This design was run with a modified .lib file in place of the original IHP SG13G2 PDK's. Gate delays, capacitances and power were changed (see the excerpt below), so these are not the results of the original IHP SG13G2. The PDK's .lef, .gds and wire RC files are unchanged.

===== config.mk =====
export PLATFORM = ihp-sg13g2
export DESIGN_NAME = alu_cmd_sequencer
export DESIGN_NICKNAME = d
export VERILOG_FILES = /design/src/rtl/alu_cmd_sequencer.sv
export SDC_FILE = /design/constraint.sdc
export NUM_CORES = 1
export LEC_CHECK = 0
export ABC_AREA = 1
export BUFFER_PORTS_ARGS = -buffer_cell sg13g2_buf_4
export CAP_MARGIN = 40
export CORE_MARGIN = 35
export CORE_UTILIZATION = 55
export CTS_CLUSTER_SIZE = 7
export DETAILED_ROUTE_END_ITERATION = 16
export LIB_FILES = /design/modified/sg13g2_stdcell_typ_1p20V_25C.lib
export PLACE_DENSITY = 0.88
export SLEW_MARGIN = 10
export SYNTH_ARGS = -nofsm -noshare
export SYNTH_HDL_FRONTEND = slang
export SYNTH_SLANG_ARGS = --single-unit
export TNS_END_PERCENT = 100

===== constraint.sdc =====
create_clock -name clk -period 2.7 [get_ports clk]
set_clock_uncertainty 0.1 [all_clocks]
set_input_delay 0.135 -clock clk [delete_from_list [all_inputs] [get_ports clk]]
set_output_delay 0.135 -clock clk [all_outputs]
set_load 0.02 [all_outputs]

===== src/rtl/alu_cmd_sequencer.sv =====
// alu_cmd_sequencer
//   Queues ALU commands in a small FIFO and feeds the head entry to an external
//   combinational ALU. It captures the ALU result into a registered output
//   stage that uses a valid/ready handshake.
//
//   Parameter DEPTH : number of FIFO entries (power of two, 2..16).
//   clk, rst_n      : rising-edge clock, asynchronous active-low reset.
//   in_*            : command input handshake {in_sel, in_a, in_b}.
//   alu_a/b/sel     : head-of-FIFO operands to the ALU (0 when the FIFO is empty).
//   alu_y/carry     : ALU result inputs.
//   out_*           : registered result handshake plus the op code that produced it.
//   Optional macro ALU_ZERO_FLAG_EN adds out_zero, which is registered
//   alongside out_y.
module alu_cmd_sequencer #(
  parameter int unsigned DEPTH = 4
) (
  input  logic       clk,
  input  logic       rst_n,
  input  logic       in_valid,
  output logic       in_ready,
  input  logic [2:0] in_sel,
  input  logic [3:0] in_a,
  input  logic [3:0] in_b,
  output logic [3:0] alu_a,
  output logic [3:0] alu_b,
  output logic [2:0] alu_sel,
  input  logic [3:0] alu_y,
  input  logic       alu_carry,
  output logic       out_valid,
  input  logic       out_ready,
  output logic [3:0] out_y,
  output logic       out_carry,
  output logic [2:0] out_sel
`ifdef ALU_ZERO_FLAG_EN
  ,
  output logic       out_zero
`endif
);

  localparam int unsigned PW = $clog2(DEPTH);
  localparam int unsigned CW = PW + 1;
  localparam logic [CW-1:0] FULL_C = CW'(DEPTH);

  logic [10:0]   mem_q [DEPTH];
  logic [PW-1:0] wptr_q, wptr_d;
  logic [PW-1:0] rptr_q, rptr_d;
  logic [CW-1:0] count_q, count_d;
  logic          en_q;
  logic          out_valid_q, out_valid_d;
  logic [3:0]    out_y_q, out_y_d;
  logic          out_carry_q, out_carry_d;
  logic [2:0]    out_sel_q, out_sel_d;
  logic          push, issue, empty;
  logic [10:0]   head;

  // en_q holds in_ready low during reset and releases it on the first edge
  // after reset. in_ready therefore comes only from registered state.
  assign empty    = (count_q == '0);
  assign in_ready = en_q && (count_q < FULL_C);
  assign push     = in_valid && in_ready;
  assign issue    = !empty && (!out_valid_q || out_ready);
  assign head     = mem_q[rptr_q];

  always_comb begin
    alu_sel = '0;
    alu_a   = '0;
    alu_b   = '0;
    if (!empty) begin
      alu_sel = head[10:8];
      alu_a   = head[7:4];
      alu_b   = head[3:0];
    end
  end

  always_comb begin
    wptr_d      = wptr_q;
    rptr_d      = rptr_q;
    count_d     = count_q;
    out_valid_d = out_valid_q;
    out_y_d     = out_y_q;
    out_carry_d = out_carry_q;
    out_sel_d   = out_sel_q;
    if (push) wptr_d = wptr_q + 1'b1;
    if (issue) begin
      rptr_d      = rptr_q + 1'b1;
      out_valid_d = 1'b1;
      out_y_d     = alu_y;
      out_carry_d = alu_carry;
      out_sel_d   = alu_sel;
    end else if (out_ready) begin
      out_valid_d = 1'b0;
    end
    case ({push, issue})
      2'b10:   count_d = count_q + 1'b1;
      2'b01:   count_d = count_q - 1'b1;
      default: count_d = count_q;
    endcase
  end

  always_ff @(posedge clk or negedge rst_n) begin
    if (!rst_n) begin
      en_q        <= 1'b0;
      wptr_q      <= '0;
      rptr_q      <= '0;
      count_q     <= '0;
      out_valid_q <= 1'b0;
      out_y_q     <= '0;
      out_carry_q <= 1'b0;
      out_sel_q   <= '0;
    end else begin
      en_q        <= 1'b1;
      wptr_q      <= wptr_d;
      rptr_q      <= rptr_d;
      count_q     <= count_d;
      out_valid_q <= out_valid_d;
      out_y_q     <= out_y_d;
      out_carry_q <= out_carry_d;
      out_sel_q   <= out_sel_d;
    end
  end

  // Storage needs no reset: count_q gates every read.
  always_ff @(posedge clk) begin
    if (push) mem_q[wptr_q] <= {in_sel, in_a, in_b};
  end

  assign out_valid = out_valid_q;
  assign out_y     = out_y_q;
  assign out_carry = out_carry_q;
  assign out_sel   = out_sel_q;

`ifdef ALU_ZERO_FLAG_EN
  logic out_zero_q;
  always_ff @(posedge clk or negedge rst_n) begin
    if (!rst_n)     out_zero_q <= 1'b0;
    else if (issue) out_zero_q <= (alu_y == '0);
  end
  assign out_zero = out_zero_q;
`endif

endmodule


===== ihp-sg13g2_excerpts/config.mk =====
# From ihp-sg13g2/config.mk (excerpt)
# A value set with ?= is a default, which the design's own settings replace.
export DONT_USE_CELLS += \
sg13g2_lgcp_1 \
sg13g2_sighold \
sg13g2_slgcp_1 \
sg13g2_dfrbp_2
export IO_PLACER_V ?= Metal2
export IO_PLACER_H ?= Metal3
export MIN_ROUTING_LAYER    ?= Metal2
export MAX_ROUTING_LAYER    ?= Metal5

===== ihp-sg13g2_excerpts/tech.lef =====
# From ihp-sg13g2/lef/sg13g2_tech.lef (excerpt)
LAYER Metal2
  TYPE ROUTING ;
  DIRECTION VERTICAL ;
  PITCH 0.48 ;
  WIDTH 0.20 ;
END Metal2
LAYER Metal3
  TYPE ROUTING ;
  DIRECTION HORIZONTAL ;
  PITCH 0.42 ;
  WIDTH 0.20 ;
END Metal3
LAYER Metal4
  TYPE ROUTING ;
  DIRECTION VERTICAL ;
  PITCH 0.48 ;
  WIDTH 0.20 ;
END Metal4
LAYER Metal5
  TYPE ROUTING ;
  DIRECTION HORIZONTAL ;
  PITCH 0.42 ;
  WIDTH 0.20 ;
END Metal5
# From ihp-sg13g2/lef/sg13g2_stdcell.lef (excerpt)
SITE CoreSite
  CLASS CORE ;
  SIZE 0.48 BY 3.78 ;
END CoreSite

===== ihp-sg13g2_excerpts/setRC.tcl =====
# From ihp-sg13g2/setRC.tcl (excerpt)
# kohm/um and pF/um, for estimates until the routed wires are extracted.
set_layer_rc -layer Metal2 -resistance 2.53519E-03 -capacitance 1.69121E-04
set_layer_rc -layer Metal3 -resistance 1.54329E-03 -capacitance 1.82832E-04
set_layer_rc -layer Metal4 -resistance 6.31424E-04 -capacitance 1.66454E-04
set_layer_rc -layer Metal5 -resistance 6.84051E-04 -capacitance 8.57431E-05
set_wire_rc -signal -resistance 2.07259E-03 -capacitance 1.73072E-04
set_wire_rc -clock -resistance 2.48603E-03 -capacitance 1.44812E-04

===== ihp-sg13g2_excerpts/modified/cells.lib =====
/* Modified .lib (not the original IHP SG13G2 values) */
/* An excerpt, not the whole library; the values are the modified ones that the flow read. It holds,
   for a selection of cell families, the type with the most total area after synthesis of run 1.
   Some cells of the worst setup path after layout of run 1 are included. Delay tables are given for
   some arcs of that path, cut to the rows and columns near its slews and loads. Where several
   tables fit an arc's edges, the slowest sets its delay; tables that set no delay on this path are
   left out. The other tables are samples, cut to their first index points. Other cells, attributes
   and tables are omitted. */
/* /design/modified/sg13g2_stdcell_typ_1p20V_25C.lib (modified) */
library (sg13g2_stdcell_typ_1p20V_25C) {
  delay_model : table_lookup;
  capacitive_load_unit (1,pf);
  leakage_power_unit : "1pW";
  time_unit : "1ns";
  voltage_unit : "1V";
  nom_voltage : 1.2;
  power_lut_template (POWER_7x7ds1) {
    variable_1 : input_transition_time;
    variable_2 : total_output_net_capacitance;
  }
  lu_table_template (TIMING_DELAY_7x7ds1) {
    variable_1 : input_net_transition;
    variable_2 : total_output_net_capacitance;
  }
  power_lut_template (passive_POWER_7x1ds1) {
    variable_1 : input_transition_time;
  }
  cell (sg13g2_a21oi_1) {
    area : 9.072;
    cell_leakage_power : 42.3565;
    pin (Y) {
      direction : "output";
      function : "!((A1*A2)+B1)";
    }
    pin (A1) {
      direction : "input";
      capacitance : 0.00328517;
      rise_capacitance : 0.00325465;
      fall_capacitance : 0.00331569;
    }
    pin (A2) {
      direction : "input";
      capacitance : 0.00332394;
      rise_capacitance : 0.00337444;
      fall_capacitance : 0.00327344;
    }
    pin (B1) {
      direction : "input";
      capacitance : 0.00313734;
      rise_capacitance : 0.00321419;
      fall_capacitance : 0.00306049;
    }
  }
  cell (sg13g2_a22oi_1) {
    area : 10.8486;
    pin (Y) {
      direction : "output";
      function : "!((A1*A2)+(B1*B2))";
      timing () {
        related_pin : "A1";
        timing_sense : negative_unate;
        timing_type : combinational;
        when : "(A2 * B1)";
        cell_fall (TIMING_DELAY_7x7ds1) {
          index_1 ("0.0186, 0.0966, 0.174");
          index_2 ("0.001, 0.0234");
          values ( \
            "0.0542763, 0.170397", \
            "0.0928252, 0.221685", \
            "0.117689, 0.267325" \
          );
        }
      }
    }
    pin (A1) {
      direction : "input";
      capacitance : 0.00338293;
      rise_capacitance : 0.00335782;
      fall_capacitance : 0.00340805;
    }
    pin (A2) {
      direction : "input";
      capacitance : 0.0033743;
      rise_capacitance : 0.0034303;
      fall_capacitance : 0.00331832;
    }
    pin (B1) {
      direction : "input";
      capacitance : 0.00331128;
      rise_capacitance : 0.0034608;
      fall_capacitance : 0.00316176;
    }
    pin (B2) {
      direction : "input";
      capacitance : 0.00328678;
      rise_capacitance : 0.00335588;
      fall_capacitance : 0.00321768;
    }
  }
  cell (sg13g2_and2_1) {
    area : 9.072;
    cell_leakage_power : 108.712;
    pin (X) {
      direction : "output";
      function : "(A*B)";
      timing () {
        related_pin : "A";
        timing_sense : positive_unate;
        timing_type : combinational;
        cell_rise (TIMING_DELAY_7x7ds1) {
          index_1 ("0.0186, 0.0966, 0.174");
          index_2 ("0.001, 0.0234, 0.039");
          values ( \
            "0.0590048, 0.120223, 0.159119", \
            "0.0876536, 0.149738, 0.188566", \
            "0.106454, 0.169274, 0.208303" \
          );
        }
      }
    }
    pin (A) {
      direction : "input";
      capacitance : 0.00322905;
      rise_capacitance : 0.00323135;
      fall_capacitance : 0.00322674;
    }
    pin (B) {
      direction : "input";
      capacitance : 0.00322087;
      rise_capacitance : 0.00328866;
      fall_capacitance : 0.00315308;
    }
  }
  cell (sg13g2_buf_4) {
    area : 14.5152;
    pin (X) {
      direction : "output";
      function : "A";
      timing () {
        related_pin : "A";
        timing_sense : positive_unate;
        timing_type : combinational;
        cell_rise (TIMING_DELAY_7x7ds1) {
          index_1 ("0.0186, 0.0966");
          index_2 ("0.001, 0.0936");
          values ( \
            "0.0871611, 0.180161", \
            "0.138451, 0.232905" \
          );
        }
      }
    }
    pin (A) {
      direction : "input";
      capacitance : 0.00403534;
      rise_capacitance : 0.00420653;
      fall_capacitance : 0.00386417;
    }
  }
  cell (sg13g2_buf_8) {
    area : 23.5872;
    cell_leakage_power : 346.345;
    pin (X) {
      direction : "output";
      function : "A";
    }
    pin (A) {
      direction : "input";
      capacitance : 0.0093367;
      rise_capacitance : 0.00949265;
      fall_capacitance : 0.00918076;
    }
  }
  cell (sg13g2_dfrbpq_1) {
    area : 48.9888;
    cell_leakage_power : 316.52;
    pin (Q) {
      direction : "output";
      function : "IQ";
      timing () {
        related_pin : "CLK";
        timing_sense : non_unate;
        timing_type : rising_edge;
        cell_fall (TIMING_DELAY_7x7ds1) {
          index_1 ("0.0186, 0.0966, 0.174");
          index_2 ("0.0234, 0.039, 0.0648");
          values ( \
            "0.236303, 0.275416, 0.339971", \
            "0.278944, 0.318211, 0.382732", \
            "0.307481, 0.346705, 0.411206" \
          );
        }
      }
    }
    pin (CLK) {
      direction : "input";
      capacitance : 0.00293586;
      rise_capacitance : 0.00314751;
      fall_capacitance : 0.00268893;
      internal_power () {
        rise_power (passive_POWER_7x1ds1) {
          index_1 ("0.0186, 0.0966, 0.174");
          values ( \
            "0.00983165, 0.00948784, 0.00951134" \
          );
        }
      }
    }
    pin (D) {
      direction : "input";
      capacitance : 0.0015048;
      rise_capacitance : 0.0014941;
      fall_capacitance : 0.0015155;
    }
    pin (RESET_B) {
      direction : "input";
      capacitance : 0.00539186;
      rise_capacitance : 0.00540239;
      fall_capacitance : 0.00538308;
    }
    ff (IQ,IQN) {
      clear : "RESET_B'";
      clocked_on : "CLK";
      next_state : "D";
    }
  }
  cell (sg13g2_inv_1) {
    area : 5.4432;
    cell_leakage_power : 28.3514;
    pin (Y) {
      direction : "output";
      function : "!(A)";
      timing () {
        related_pin : "A";
        timing_sense : negative_unate;
        timing_type : combinational;
        cell_rise (TIMING_DELAY_7x7ds1) {
          index_1 ("0.0966, 0.174");
          index_2 ("0.001, 0.0234, 0.039");
          values ( \
            "0.0485967, 0.155402, 0.210257", \
            "0.0603403, 0.196457, 0.257709" \
          );
        }
      }
    }
    pin (A) {
      direction : "input";
      capacitance : 0.00395708;
      rise_capacitance : 0.0040285;
      fall_capacitance : 0.00388568;
    }
  }
  cell (sg13g2_mux2_1) {
    area : 18.144;
    cell_leakage_power : 115.779;
    pin (X) {
      direction : "output";
      function : "(!S*A0)+(S*A1)";
      timing () {
        related_pin : "A0";
        timing_sense : positive_unate;
        timing_type : combinational;
        cell_rise (TIMING_DELAY_7x7ds1) {
          index_1 ("0.0186, 0.0966");
          index_2 ("0.001, 0.0234");
          values ( \
            "0.0505456, 0.0957274", \
            "0.0732667, 0.118661" \
          );
        }
      }
    }
    pin (A0) {
      direction : "input";
      capacitance : 0.00383716;
      rise_capacitance : 0.00389575;
      fall_capacitance : 0.00377855;
    }
    pin (A1) {
      direction : "input";
      capacitance : 0.00398076;
      rise_capacitance : 0.00403912;
      fall_capacitance : 0.0039224;
    }
    pin (S) {
      direction : "input";
      capacitance : 0.00696943;
      rise_capacitance : 0.00703329;
      fall_capacitance : 0.00690556;
    }
  }
  cell (sg13g2_nand2_1) {
    area : 7.2576;
    cell_leakage_power : 33.3107;
    pin (Y) {
      direction : "output";
      function : "!(A*B)";
      timing () {
        related_pin : "A";
        timing_sense : negative_unate;
        timing_type : combinational;
        cell_fall (TIMING_DELAY_7x7ds1) {
          index_1 ("0.174, 0.3294");
          index_2 ("0.001, 0.0234");
          values ( \
            "0.0690613, 0.211258", \
            "0.0875007, 0.270013" \
          );
        }
      }
    }
    pin (A) {
      direction : "input";
      capacitance : 0.00357855;
      rise_capacitance : 0.00363027;
      fall_capacitance : 0.00352683;
    }
    pin (B) {
      direction : "input";
      capacitance : 0.00369287;
      rise_capacitance : 0.00383908;
      fall_capacitance : 0.00354665;
    }
  }
  cell (sg13g2_nor2_1) {
    area : 7.2576;
    cell_leakage_power : 51.4126;
    pin (Y) {
      direction : "output";
      function : "!(A+B)";
      timing () {
        related_pin : "B";
        timing_sense : negative_unate;
        timing_type : combinational;
        cell_rise (TIMING_DELAY_7x7ds1) {
          index_1 ("0.0186, 0.0966, 0.174");
          index_2 ("0.001, 0.0234");
          values ( \
            "0.0354437, 0.167884", \
            "0.0583183, 0.203188", \
            "0.0706742, 0.236449" \
          );
        }
      }
      internal_power () {
        related_pin : "B";
        rise_power (POWER_7x7ds1) {
          index_1 ("0.0186, 0.0966, 0.174");
          index_2 ("0.001, 0.0234, 0.039");
          values ( \
            "0.00178203, 0.00211535, 0.00211735", \
            "0.00171549, 0.00191327, 0.00194161", \
            "0.00183842, 0.00189563, 0.00191082" \
          );
        }
      }
    }
    pin (A) {
      direction : "input";
      capacitance : 0.00297987;
      rise_capacitance : 0.00295194;
      fall_capacitance : 0.0030078;
    }
    pin (B) {
      direction : "input";
      capacitance : 0.00286068;
      rise_capacitance : 0.00293291;
      fall_capacitance : 0.00278843;
    }
  }
  cell (sg13g2_o21ai_1) {
    area : 9.072;
    cell_leakage_power : 92.4472;
    pin (Y) {
      direction : "output";
      function : "!((A1+A2)*B1)";
      timing () {
        related_pin : "B1";
        timing_sense : negative_unate;
        timing_type : combinational;
        when : "(!A1 * A2)";
        cell_rise (TIMING_DELAY_7x7ds1) {
          index_1 ("0.0186, 0.0966");
          index_2 ("0.001, 0.0234");
          values ( \
            "0.0233281, 0.0924381", \
            "0.0444929, 0.131058" \
          );
        }
      }
      internal_power () {
        related_pin : "B1";
        rise_power (POWER_7x7ds1) {
          index_1 ("0.0186, 0.0966");
          index_2 ("0.001, 0.0234, 0.039");
          values ( \
            "0.00108747, 0.00141724, 0.00141235", \
            "0.000988987, 0.00126568, 0.00129071" \
          );
        }
      }
    }
    pin (A1) {
      direction : "input";
      capacitance : 0.00394471;
      rise_capacitance : 0.00405309;
      fall_capacitance : 0.00383634;
    }
    pin (A2) {
      direction : "input";
      capacitance : 0.0039085;
      rise_capacitance : 0.00412722;
      fall_capacitance : 0.00368978;
    }
    pin (B1) {
      direction : "input";
      capacitance : 0.00375527;
      rise_capacitance : 0.00386056;
      fall_capacitance : 0.00364998;
    }
  }
  cell (sg13g2_tiehi) {
    area : 7.2576;
    cell_leakage_power : 35.4203;
    pin (L_HI) {
      direction : "output";
      function : "1";
    }
  }
  cell (sg13g2_xnor2_1) {
    area : 14.5152;
    cell_leakage_power : 124.651;
    pin (Y) {
      direction : "output";
      function : "!(A^B)";
      timing () {
        related_pin : "A";
        timing_sense : non_unate;
        timing_type : combinational;
        cell_rise (TIMING_DELAY_7x7ds1) {
          index_1 ("0.0186, 0.0966, 0.174");
          index_2 ("0.001, 0.0234, 0.039");
          values ( \
            "0.056028, 0.192007, 0.284637", \
            "0.0843959, 0.22514, 0.318145", \
            "0.102019, 0.253758, 0.347566" \
          );
        }
      }
    }
    pin (A) {
      direction : "input";
      capacitance : 0.00781429;
      rise_capacitance : 0.00786042;
      fall_capacitance : 0.00776815;
    }
    pin (B) {
      direction : "input";
      capacitance : 0.00707275;
      rise_capacitance : 0.00710236;
      fall_capacitance : 0.00704314;
    }
  }
}

The following results are with the modified .lib, not the original.
## Use of the excerpt's cells after synthesis of run 1

Instances and area:

| library cell | count | area (µm²) |
|---|---|---|
| dfrbpq_1 | 61 | 2988.3 |
| o21ai_1 | 43 | 390.1 |
| nor2_1 | 43 | 312.1 |
| nand2_1 | 41 | 297.6 |
| a21oi_1 | 30 | 272.2 |
| inv_1 | 37 | 201.4 |
| buf_8 | 7 | 165.1 |
| mux2_1 | 9 | 163.3 |
| a22oi_1 | 8 | 86.8 |
| xnor2_1 | 2 | 29.0 |
| and2_1 | 3 | 27.2 |
| tiehi | 1 | 7.3 |
| other types (11) | 33 | 319.3 |
| total | 318 | 5259.6 |

## Cell delays on the worst setup path of the routed design of run 1

With extracted wires. A load is pins plus wire; the timer also models wire resistance, so a delay can differ from the table's value at that load.

- Path kind: reg-to-output
- Launch clock arrival: 0.4277 ns

Arc by arc:

| library cell | arc | edges | input wire delay (ns) | input slew (ns) | fanout | output load (pF) | arc delay (ns) |
|---|---|---|---|---|---|---|---|
| dfrbpq_1 | CLK -> Q | rise -> fall | 0.0000 | 0.0409 | 6 | 0.0274 | 0.2585 |
| inv_1 | A -> Y | fall -> rise | 0.0001 | 0.1012 | 7 | 0.0326 | 0.1902 |
| buf_1 | A -> X | rise -> rise | 0.0005 | 0.1744 | 7 | 0.0336 | 0.2448 |
| buf_1 | A -> X | rise -> rise | 0.0003 | 0.1758 | 8 | 0.0400 | 0.2671 |
| nand2_1 | A -> Y | rise -> fall | 0.0009 | 0.2075 | 1 | 0.0044 | 0.0962 |
| o21ai_1 | B1 -> Y | fall -> rise | 0.0000 | 0.0708 | 1 | 0.0057 | 0.0544 |
| a22oi_1 | A1 -> Y | rise -> fall | 0.0001 | 0.0900 | 1 | 0.0061 | 0.1185 |
| nor2_1 | B -> Y | fall -> rise | 0.0001 | 0.0906 | 1 | 0.0047 | 0.0802 |
| buf_4 | A -> X | rise -> rise | 0.0000 | 0.0726 | 1 | 0.0236 | 0.1454 |

- Arrival: 1.8855 ns
- Data required time: 2.4650 ns
- Path slack: 0.5795 ns

The following results are with the modified .lib, not the original.
==> results of run 1 <==
[layer usage]
| metal | share of wire | vias to the layer above | track usage |
|---|---|---|---|
| Metal1 | - | 1293 | - |
| Metal2 | 0.61 | 1082 | 0.149 |
| Metal3 | 0.37 | 61 | 0.0694 |
| Metal4 | 0.027 | 0 | 0 |
| Metal5 | 0 | - | 0 |
[Yosys cell counts (all sizes together) (2+ instances only)]
| master | instances |
|---|---|
| mux2 | 9 |
| o21ai | 43 |
| nand2 | 43 |
| a21oi | 30 |
| nor3 | 5 |
| nor2b | 4 |
| dfrbpq | 61 |
| nand2b | 11 |
| inv | 38 |
| buf | 15 |
| xnor2 | 2 |
| and2 | 3 |
| a22oi | 8 |
| nor2 | 44 |
[worst max-delay path: stages (launching register included)]
cell	delay [ps]
dfrbpq_1	260
inv_1	190
buf_1	240
buf_1	270
nand2_1	100
o21ai_1	50
a22oi_1	120
nor2_1	80
buf_4	150
[where the power goes]
group          internal (W)  total [W]  switching (W)
clock network      0.000392   0.000658       0.000266
registers           0.00161    0.00178       0.000165
logic              0.000448    0.00122       0.000770
[area by class of cell]
| cell class | count | area (µm²) |
|---|---|---|
| Inverter | 38 | 209 |
| Timing Repair Buffer | 81 | 1050 |
| Tie cell | 45 | 327 |
| Fill cell | 398 | 2380 |
| Clock buffer | 20 | 419 |
| Multi-Input combinational cell | 203 | 1830 |
| Sequential cell | 61 | 2990 |
[flip-flops by register name (all words and copies together), names as in the netlist]
| name | flops |
|---|---|
| out_y | 4 |
| out_carry | 1 |
| wptr_q | 2 |
| out_sel | 3 |
| count_q | 3 |
| mem_q | 44 |
| out_valid | 1 |
| rptr_q | 2 |
| en_q | 1 |
[stage by stage]
| stage | total power [W] | cell area, µm² |
|---|---|---|
| after floorplan | 0.00250 | 5580 |
| after global placement | 0.00292 | 6090 |
| after detailed placement | 0.00298 | 6090 |
| after CTS | 0.00366 | 6820 |
| after global routing | 0.00388 | 6820 |
| final | 0.00365 | 6820 |
[path summary, 6_finish.rpt]
path,startpoint,end,slack (ps),cells after the start
worst max-delay path,rptr_q[0],alu_a[1],580,8
worst min register to register,out_sel[0],out_sel[0],220,1
worst max register to register,en_q,mem_q[1][7],1010,8
worst min-delay path,out_sel[0],out_sel[0],220,1
min in group asynchronous,rst_n,out_y[2],320,2
max in group asynchronous,rst_n,out_sel[2],1490,4
[what timing repair did]
item	4_1_cts	5_1_grt
setup buffers	0	0
hold buffers	19	0
endpoints found under the hold margin	58	0
[kinds of logic (layout without fill, tap and decap cells)]
kind of cell | after synthesis | in the layout
XOR/XNOR | 2 | 2
other | 1 | 45
AND/OR/NAND/NOR | 111 | 111
flip-flops | 61 | 61
multiplexers | 9 | 9
buffers and inverters | 53 | 139
AO/OA/AOI/OAI | 81 | 81
==> metrics.md, run 1 <==
| Metric | Value |
|---|---|
| Status | finished, violations left |
| Violated checks | max-fanout violations |
| Min cycle time layout | 2120 ps |
| Clock Tree Buf Depth | 2 |
| Die W | 168 µm |
| Ports | 41 |
| Avg Cell Area, Syn | 16.5 µm² |
| DR WL/cell | 23.8 µm |
| Util after Layout | 0.741 |
| Final WS setup | 579 ps |
| WL Metal2 | 6.47 mm |
| Max-slew headroom | 0.847 |
| Final hold vios | 0 |
| Ys Warns | 1 |
| Routed wl Metal4 | 285 µm |
| Commonest non-fill, non-tap cell in the layout | dfrbpq_1 |
| Synth area leaders | dfrbpq_1 (57%), o21ai_1 (7.4%), nor2_1 (5.9%) |
| Nets | 467 |
| Pwr Density | 535 mW/mm² |
| Core region area | 0.00921 mm² |
| Clock slew at reported path FFs | 40 ps |
| First-pass GRT wire length | 16.5 mm |
| CTS tree | built |
| DRC | 0 |
| Complex-gate fraction of the synthesized area | 0.142 |
| Finished Layout Cells | 448 |
| I/O Buffers | 40 |
| Max-capacitance violation count | 0 |
| Setup violators final | 0 |
| Final wirelength | 10.7 mm |
| Routed via count | 2436 |
| Tap Count | 0 |
| Max Slew Vio Count | 0 |
| Setup TNS | 0 ps |
| Post-cts gate resize count | 0 |
| Worst-Margin Slew | 384 ps |
| RD Place Congestion | 0.482 |
| Largest net degree at the start of global routing | 17 |
| Clk sinks | 61 |
| Post-Syn Area | 0.00526 mm² |
| Number of global-route vias before repair | 2435 |
| Simple-Gate Fraction of Synth Area | 0.169 |
| Final antenna-violating net count | 0 |
| HP Class | reg2reg |
| Max Fanout on Critical Path | 8 |
| Synth Register Bits | 61 |
| Drt first pass iters | 4 |
| DP Worst Slack | 1050 ps |
| Synth-to-Final Area Change | 29.7% |
| Number of vias per cell | 5.44 |
| Largest family of logic cells by synthesized area | simple AND/OR/NAND/NOR gates |
| Grt ovf | 0 |
| Initial antenna violation count | 0 |
| Clock network latency to the later pin of the worst-skew pair | 430 ps |
| Clk root buf | buf_4 |
| Iteration-0 DRC Markers | 103 |
| Seq/Total Area, Yosys | 0.568 |
| Commonest non-fill, non-tap cells in the layout | dfrbpq_1 (61), tiehi (45), o21ai_1 (43), nor2_1 (43) |
| Fin crit share | 0.785 |
| Row Count | 25 |
| Unrepaired setup endpoints after global routing | no |
| Metal3 wire length | 3.91 mm |
| Endpoint class of the critical path | primary output |
| Final hold slack | 218 ps |
| Peak supply drop | 3870 µV |
| Fmax | 472 MHz |
| Synthesized instance count | 318 |
| Starting Density | 0.571 |
| Tot GR Track Use | 0.0525 |
| Mux contribution to synthesized area | 0.0310 |
| Die height | 168 µm |
| CP required | 2470 ps |
| Top_reg_cell synth | dfrbpq_1 |
| Post-synth top area share | 0.568 |
| TritonCTS Buffers | 17 |
| Worst EP arrival | 1890 ps |
| Die Area | 0.0282 mm² |
| Critical path startpoint category | register |
| Placed Instances | 409 |
| Lkg Pwr | 117 nW |
| Synth cell types | 23 |
| XOR/XNOR Fraction of Synth Area | 0.00552 |
| Proportion of layout cells with a drive suffix above 1 | 0.152 |
| H-tree level count | 4 |
| Post-detail-place hpwl | 7.88 mm |
| Worst Setup Path Type | reg2out |
| Max-fanout violation count | 1 |
| Area leader, netlist | dfrbpq_1 |
| Antenna Cells | 0 |
Power figures use the tool's default switching activity.
==> inputs of run 2 (changes only) <==
- clock period: 2.7 -> 1.98 ns (I/O delays scaled with it)
The following results are with the modified .lib, not the original.
==> metrics.md, run 2 (synthesis results as in run 1) <==
| Metric | Value |
|---|---|
| Tot GR Track Use | 0.0519 |
| Max reg flops | 44 |
| Grt ovf | 0 |
| Global routing's busiest layer | Metal2 |
| Sw Ratio | 0.327 |
| FF-to-FF path depth | 6 |
| Peak supply drop | 8620 µV |
| Ports | 41 |
| Final antenna-violating net count | 0 |
| Nets | 469 |
| Final WS setup | 160 ps |
| Antenna Cells | 0 |
| Core region area | 0.00921 mm² |
| Sequential share of power | 0.486 |
| Global Route Metal4 Usage | 0 |
| Combinational share of power | 0.337 |
| Setup TNS | 0 ps |
| Clock Tree Buf Depth | 2 |
| H-tree level count | 4 |
| Worst Hold Depth | 1 |
| Int Pwr | 0.00337 W |
| Tap Count | 0 |
| Critical path startpoint category | register |
| Starting Density | 0.571 |
| Die W | 168 µm |
| Initial antenna violation count | 0 |
| Max-capacitance violation count | 0 |
| Status | finished, violations left |
| Lkg Pwr | 118 nW |
| Setup violators final | 0 |
| Clock power frac | 0.177 |
| Die Area | 0.0282 mm² |
| Commonest non-fill, non-tap cell in the layout | dfrbpq_1 |
| Pwr Density | 729 mW/mm² |
| DR WL/cell | 23.4 µm |
| I/O Buffers | 40 |
| CP required | 1780 ps |
| DP Worst Slack | 445 ps |
| Iteration-0 DRC Markers | 168 |
| Worst EP arrival | 1620 ps |
| Min cycle time layout | 1820 ps |
| Worst Setup Path Type | reg2out |
| First-pass GRT wire length | 16.6 mm |
| Routed via count | 2426 |
| Final wirelength | 10.5 mm |
| Endpoint class of the critical path | primary output |
| Number of vias per cell | 5.39 |
| Metal2 Usage GRT | 0.145 |
| Max Fanout on Critical Path | 8 |
| Clk root buf | buf_4 |
| Synth-to-Final Area Change | 30.4% |
| Clk sinks | 61 |
| Placed Instances | 411 |
| Worst-Margin Slew | 391 ps |
| Violated checks | max-fanout violations |
| Largest net degree at the start of global routing | 17 |
| Clock slew at reported path FFs | 40 ps |
| DRC | 0 |
| NetSw | 0.00163 W |
| CTS tree | built |
| Finished Layout Cells | 450 |
| Fmax | 549 MHz |
| Largest Register | mem_q |
| Final hold vios | 0 |
| Die height | 168 µm |
| Row Count | 25 |
| Unrepaired setup endpoints after global routing | no |
| Metal3 Use GR | 0.0711 |
| Fin crit share | 0.919 |
| Proportion of layout cells with a drive suffix above 1 | 0.164 |
| Max-slew headroom | 0.844 |
| Max Slew Vio Count | 0 |
| Number of global-route vias before repair | 2498 |
| Post-detail-place hpwl | 7.80 mm |
| Clock network latency to the later pin of the worst-skew pair | 430 ps |
| Fill count | 396 |
| Drt first pass iters | 4 |
| TritonCTS Buffers | 17 |
| Post-CTS Setup Inserts | 0 |
| HP Class | reg2reg |
| RD Place Congestion | 0.481 |
| Max-fanout violation count | 1 |
| Commonest non-fill, non-tap cells in the layout | dfrbpq_1 (60), tiehi (45), o21ai_1 (43), nor2_1 (43), buf_4 (43) |
run 2: power groups by stage:
stage | Combinational, W | Clock [W] | Sequential [W]
CTS | 0.00168 | 0.000899 | 0.00242
floorplan | 0.000988 | 0 | 0.00242
finish | 0.00168 | 0.000886 | 0.00243
global route | 0.00188 | 0.000953 | 0.00247
global placement | 0.00157 | 0 | 0.00241
detailed placement | 0.00164 | 0 | 0.00244
run 2: what timing repair did:
item | in CTS | in global routing
hold buffers | 19 | 0
hold endpoints to repair | 61 | 0
setup endpoints to repair | 1 | 7
gates resized for setup | 1 | 6
run 2: worst paths after layout:
check | from | endpoint | slack, ps
worst max-delay path | rptr_q[0] | alu_b[3] | 160
min in group asynchronous | rst_n | out_carry | 310
worst min-delay path | out_y[1] | out_y[1] | 210
worst min register to register | out_y[1] | out_y[1] | 210
worst max register to register | en_q | mem_q[0][9] | 510
max in group asynchronous | rst_n | rptr_q[0] | 1060
run 2: per-layer routing:
layer | wire length (µm) | up-vias
Metal4 | 267 | 4
Metal2 | 6370 | 1076
Metal5 | 24 | -
Metal3 | 3870 | 51
Metal1 | - | 1295
run 2: cell type report:
type                            instances  area, µm²  area share
Clock buffer                           20        419      0.0611
Timing Repair Buffer                   83       1080       0.158
Sequential cell                        61       2990       0.436
Inverter                               38        210      0.0307
Tie cell                               45        327      0.0476
Multi-Input combinational cell        203       1830       0.267
run 2: worst max-delay path: stages, from the launching register on:
cell and delay, ps:
dfrbpq_2 260, inv_2 100, buf_1 160, buf_2 180, o21ai_1 110, a22oi_1 110
nor2_1 100, buf_4 170
run 2: per-stage QoR:
stage               total power, W  cell area, µm²   util  hold slack (ps)
floorplan                  0.00341            5580      -             95.4
global placement           0.00398            6110  0.664              177
detailed placement         0.00408            6110  0.664              178
CTS                        0.00500            6840  0.743              195
global route               0.00530            6860  0.745              191
finish                     0.00500            6860  0.745              214
==> inputs of run 3 (changes only) <==
- CORE_UTILIZATION: 55 -> 36
- PLACE_DENSITY: 0.88 -> 0.64
The following results are with the modified .lib, not the original.
==> metrics.md, run 3 (synthesis results as in run 1) <==
| Metric | Value |
|---|---|
| Status | finished, violations left |
| Violated checks | max-fanout violations |
| Number of global-route vias before repair | 2535 |
| CP delay by family, top | buffers and inverters |
| Area of the multi-input gates | 0.00183 mm² |
| Die height | 191 µm |
| CP cell instances | inv_1 -> buf_4 -> buf_2 -> nand2_1 -> o21ai_1 -> a22oi_1 -> nor2_1 -> buf_4 |
| R2R Path Start | en_q |
| Fill count | 838 |
| Nets | 471 |
| Starting Density | 0.373 |
| RD Place Congestion | 0.471 |
| Worst Path Buf+Inv | 4 |
| Max-slew headroom | 0.855 |
| CP required | 1780 ps |
| Row Count | 31 |
| Synth-to-Final Area Change | 30.6% |
| Max stage delay cell, worst path | dfrbpq_1 |
| R2r setup slk | 550 ps |
| Clock Tree Buf Depth | 2 |
| Peak supply drop | 8710 µV |
| CTS tree | built |
| Worst EP arrival | 1610 ps |
| Min cycle time layout | 1800 ps |
| WL Metal2 | 6.03 mm |
| Proportion of layout cells with a drive suffix above 1 | 0.164 |
| Clk root buf | buf_4 |
| Routed via count | 2301 |
| Drt first pass iters | 4 |
| Die W | 191 µm |
| CP most frequent cell | buf_4 |
| Hold_sp | alu_carry |
| Post-CTS Setup Inserts | 0 |
| Clock network latency to the later pin of the worst-skew pair | 440 ps |
| Tot GR Track Use | 0.0391 |
| Clock slew at reported path FFs | 40 ps |
| Final antenna-violating net count | 0 |
| Sequential cell area | 0.00299 mm² |
| Max reg flops | 44 |
| Commonest non-fill, non-tap cell in the layout | dfrbpq_1 |
| Max-capacitance violation count | 0 |
| Setup violators final | 0 |
| TritonCTS Buffers | 17 |
| Antenna Cells | 0 |
| I/O Buffers | 40 |
| HP Class | in2reg |
| R2R Path End | mem_q[0][4] |
| Total power | 0.00494 W |
| Pwr Density | 720 mW/mm² |
| Post-detail-place hpwl | 7.67 mm |
| DRC | 0 |
| Iteration-0 DRC Markers | 66 |
| Max-fanout violation count | 1 |
| Unrepaired setup endpoints after global routing | no |
| Routed wl Metal4 | 43 µm |
| Final wirelength | 9.99 mm |
| First-pass GRT wire length | 16.0 mm |
| Commonest non-fill, non-tap cells in the layout | dfrbpq_1 (61), tiehi (45), o21ai_1 (43), nor2_1 (43), buf_4 (42) |
| CP startpoint | rptr_q[0] |
| Core region area | 0.0141 mm² |
| Final hold vios | 0 |
| FF-to-FF path depth | 7 |
| Grt ovf | 0 |
| Crit-path max cell delay | 250 ps |
| Worst Setup Path Type | reg2out |
| Worst Hold Depth | 3 |
| Lkg Pwr | 296 nW |
| Endpoint class of the critical path | primary output |
| Clk sinks | 61 |
| Number of vias per cell | 5.09 |
| Initial antenna violation count | 0 |
| Fmax | 554 MHz |
| H-tree level count | 4 |
| Tap Count | 0 |
| Hold path endpoint | out_carry |
| Largest Register | mem_q |
| Metal3 wire length | 3.92 mm |
| Ports | 41 |
| Worst-Margin Slew | 363 ps |
| Max Slew Vio Count | 0 |
| Die Area | 0.0364 mm² |
| Setup TNS | 0 ps |
| Fin crit share | 0.911 |
| DR WL/cell | 22.1 µm |
| Critical path startpoint category | register |
| Largest net degree at the start of global routing | 17 |
| Max Fanout on Critical Path | 8 |
run 3: cell types whose count changed in the layout (fill, tap and decap cells not counted):
| cell | change |
|---|---|
| buf_1 | +1 |
| buf_4 | -1 |
| buf_2 | +2 |
| dfrbpq_2 | -1 |
| dfrbpq_1 | +1 |
run 3: cell type report:
class / count / share of cell area
inverters: 38 / 0.0306
flip-flops and latches: 61 / 0.435
clock buffers: 20 / 0.0610
multi-input cells: 203 / 0.267
repair buffers: 85 / 0.159
tie cells: 45 / 0.0475
run 3: through the flow:
stage               area (µm²)  cells  utilization  worst slack (ps)  hold WS (ps)
floorplan                 5580    362            -               722          95.4
global placement          6130    413        0.434               559           176
detailed placement        6130    413        0.434               545           179
CTS                       6860    452        0.486              76.7           195
global route              6870    452        0.487              1.31           189
finish                    6870    452        0.487               175           210
run 3: worst max-delay path by stage:
| stage | endpoint | slack [ps] | cells past startpoint |
|---|---|---|---|
| 6_report | alu_b[0] | 180 | 8 |
| 3_3_place_gp | alu_a[0] | 560 | 8 |
| 3_5_place_dp | mem_q[0][4] | 540 | 7 |
| 2_1_floorplan | mem_q[1][10] | 720 | 6 |
| 4_1_cts | alu_b[1] | 80 | 8 |
| 5_1_grt | alu_b[1] | 1 | 8 |
run 3: report_power, final:
| part | total, W | internal [W] | switching (W) |
|---|---|---|---|
| sequential | 0.00241 | 0.00220 | 0.000210 |
| combinational | 0.00164 | 0.000628 | 0.00101 |
| clock | 0.000896 | 0.000535 | 0.000361 |
run 3: worst reg2reg max path, stage by stage (launching register included):
cell	delay, ps
dfrbpq_1	210
nor2b_2	130
nand2_2	120
nor3_2	230
buf_2	220
buf_1	150
nor2_1	50
a21oi_1	80
run 3: metal layers:
metal	global-route usage	part of all wire	vias up
Metal1	-	-	1294
Metal2	0.103	0.60	1003
Metal3	0.0581	0.39	4
Metal4	0	0.0043	0
Metal5	0	0	-
run 3: repair_timing:
action | CTS | global route
endpoints found under the setup margin | 0 | 7
gates resized for setup | 0 | 5
endpoints found under the hold margin | 59 | 0
hold buffers | 19 | 0
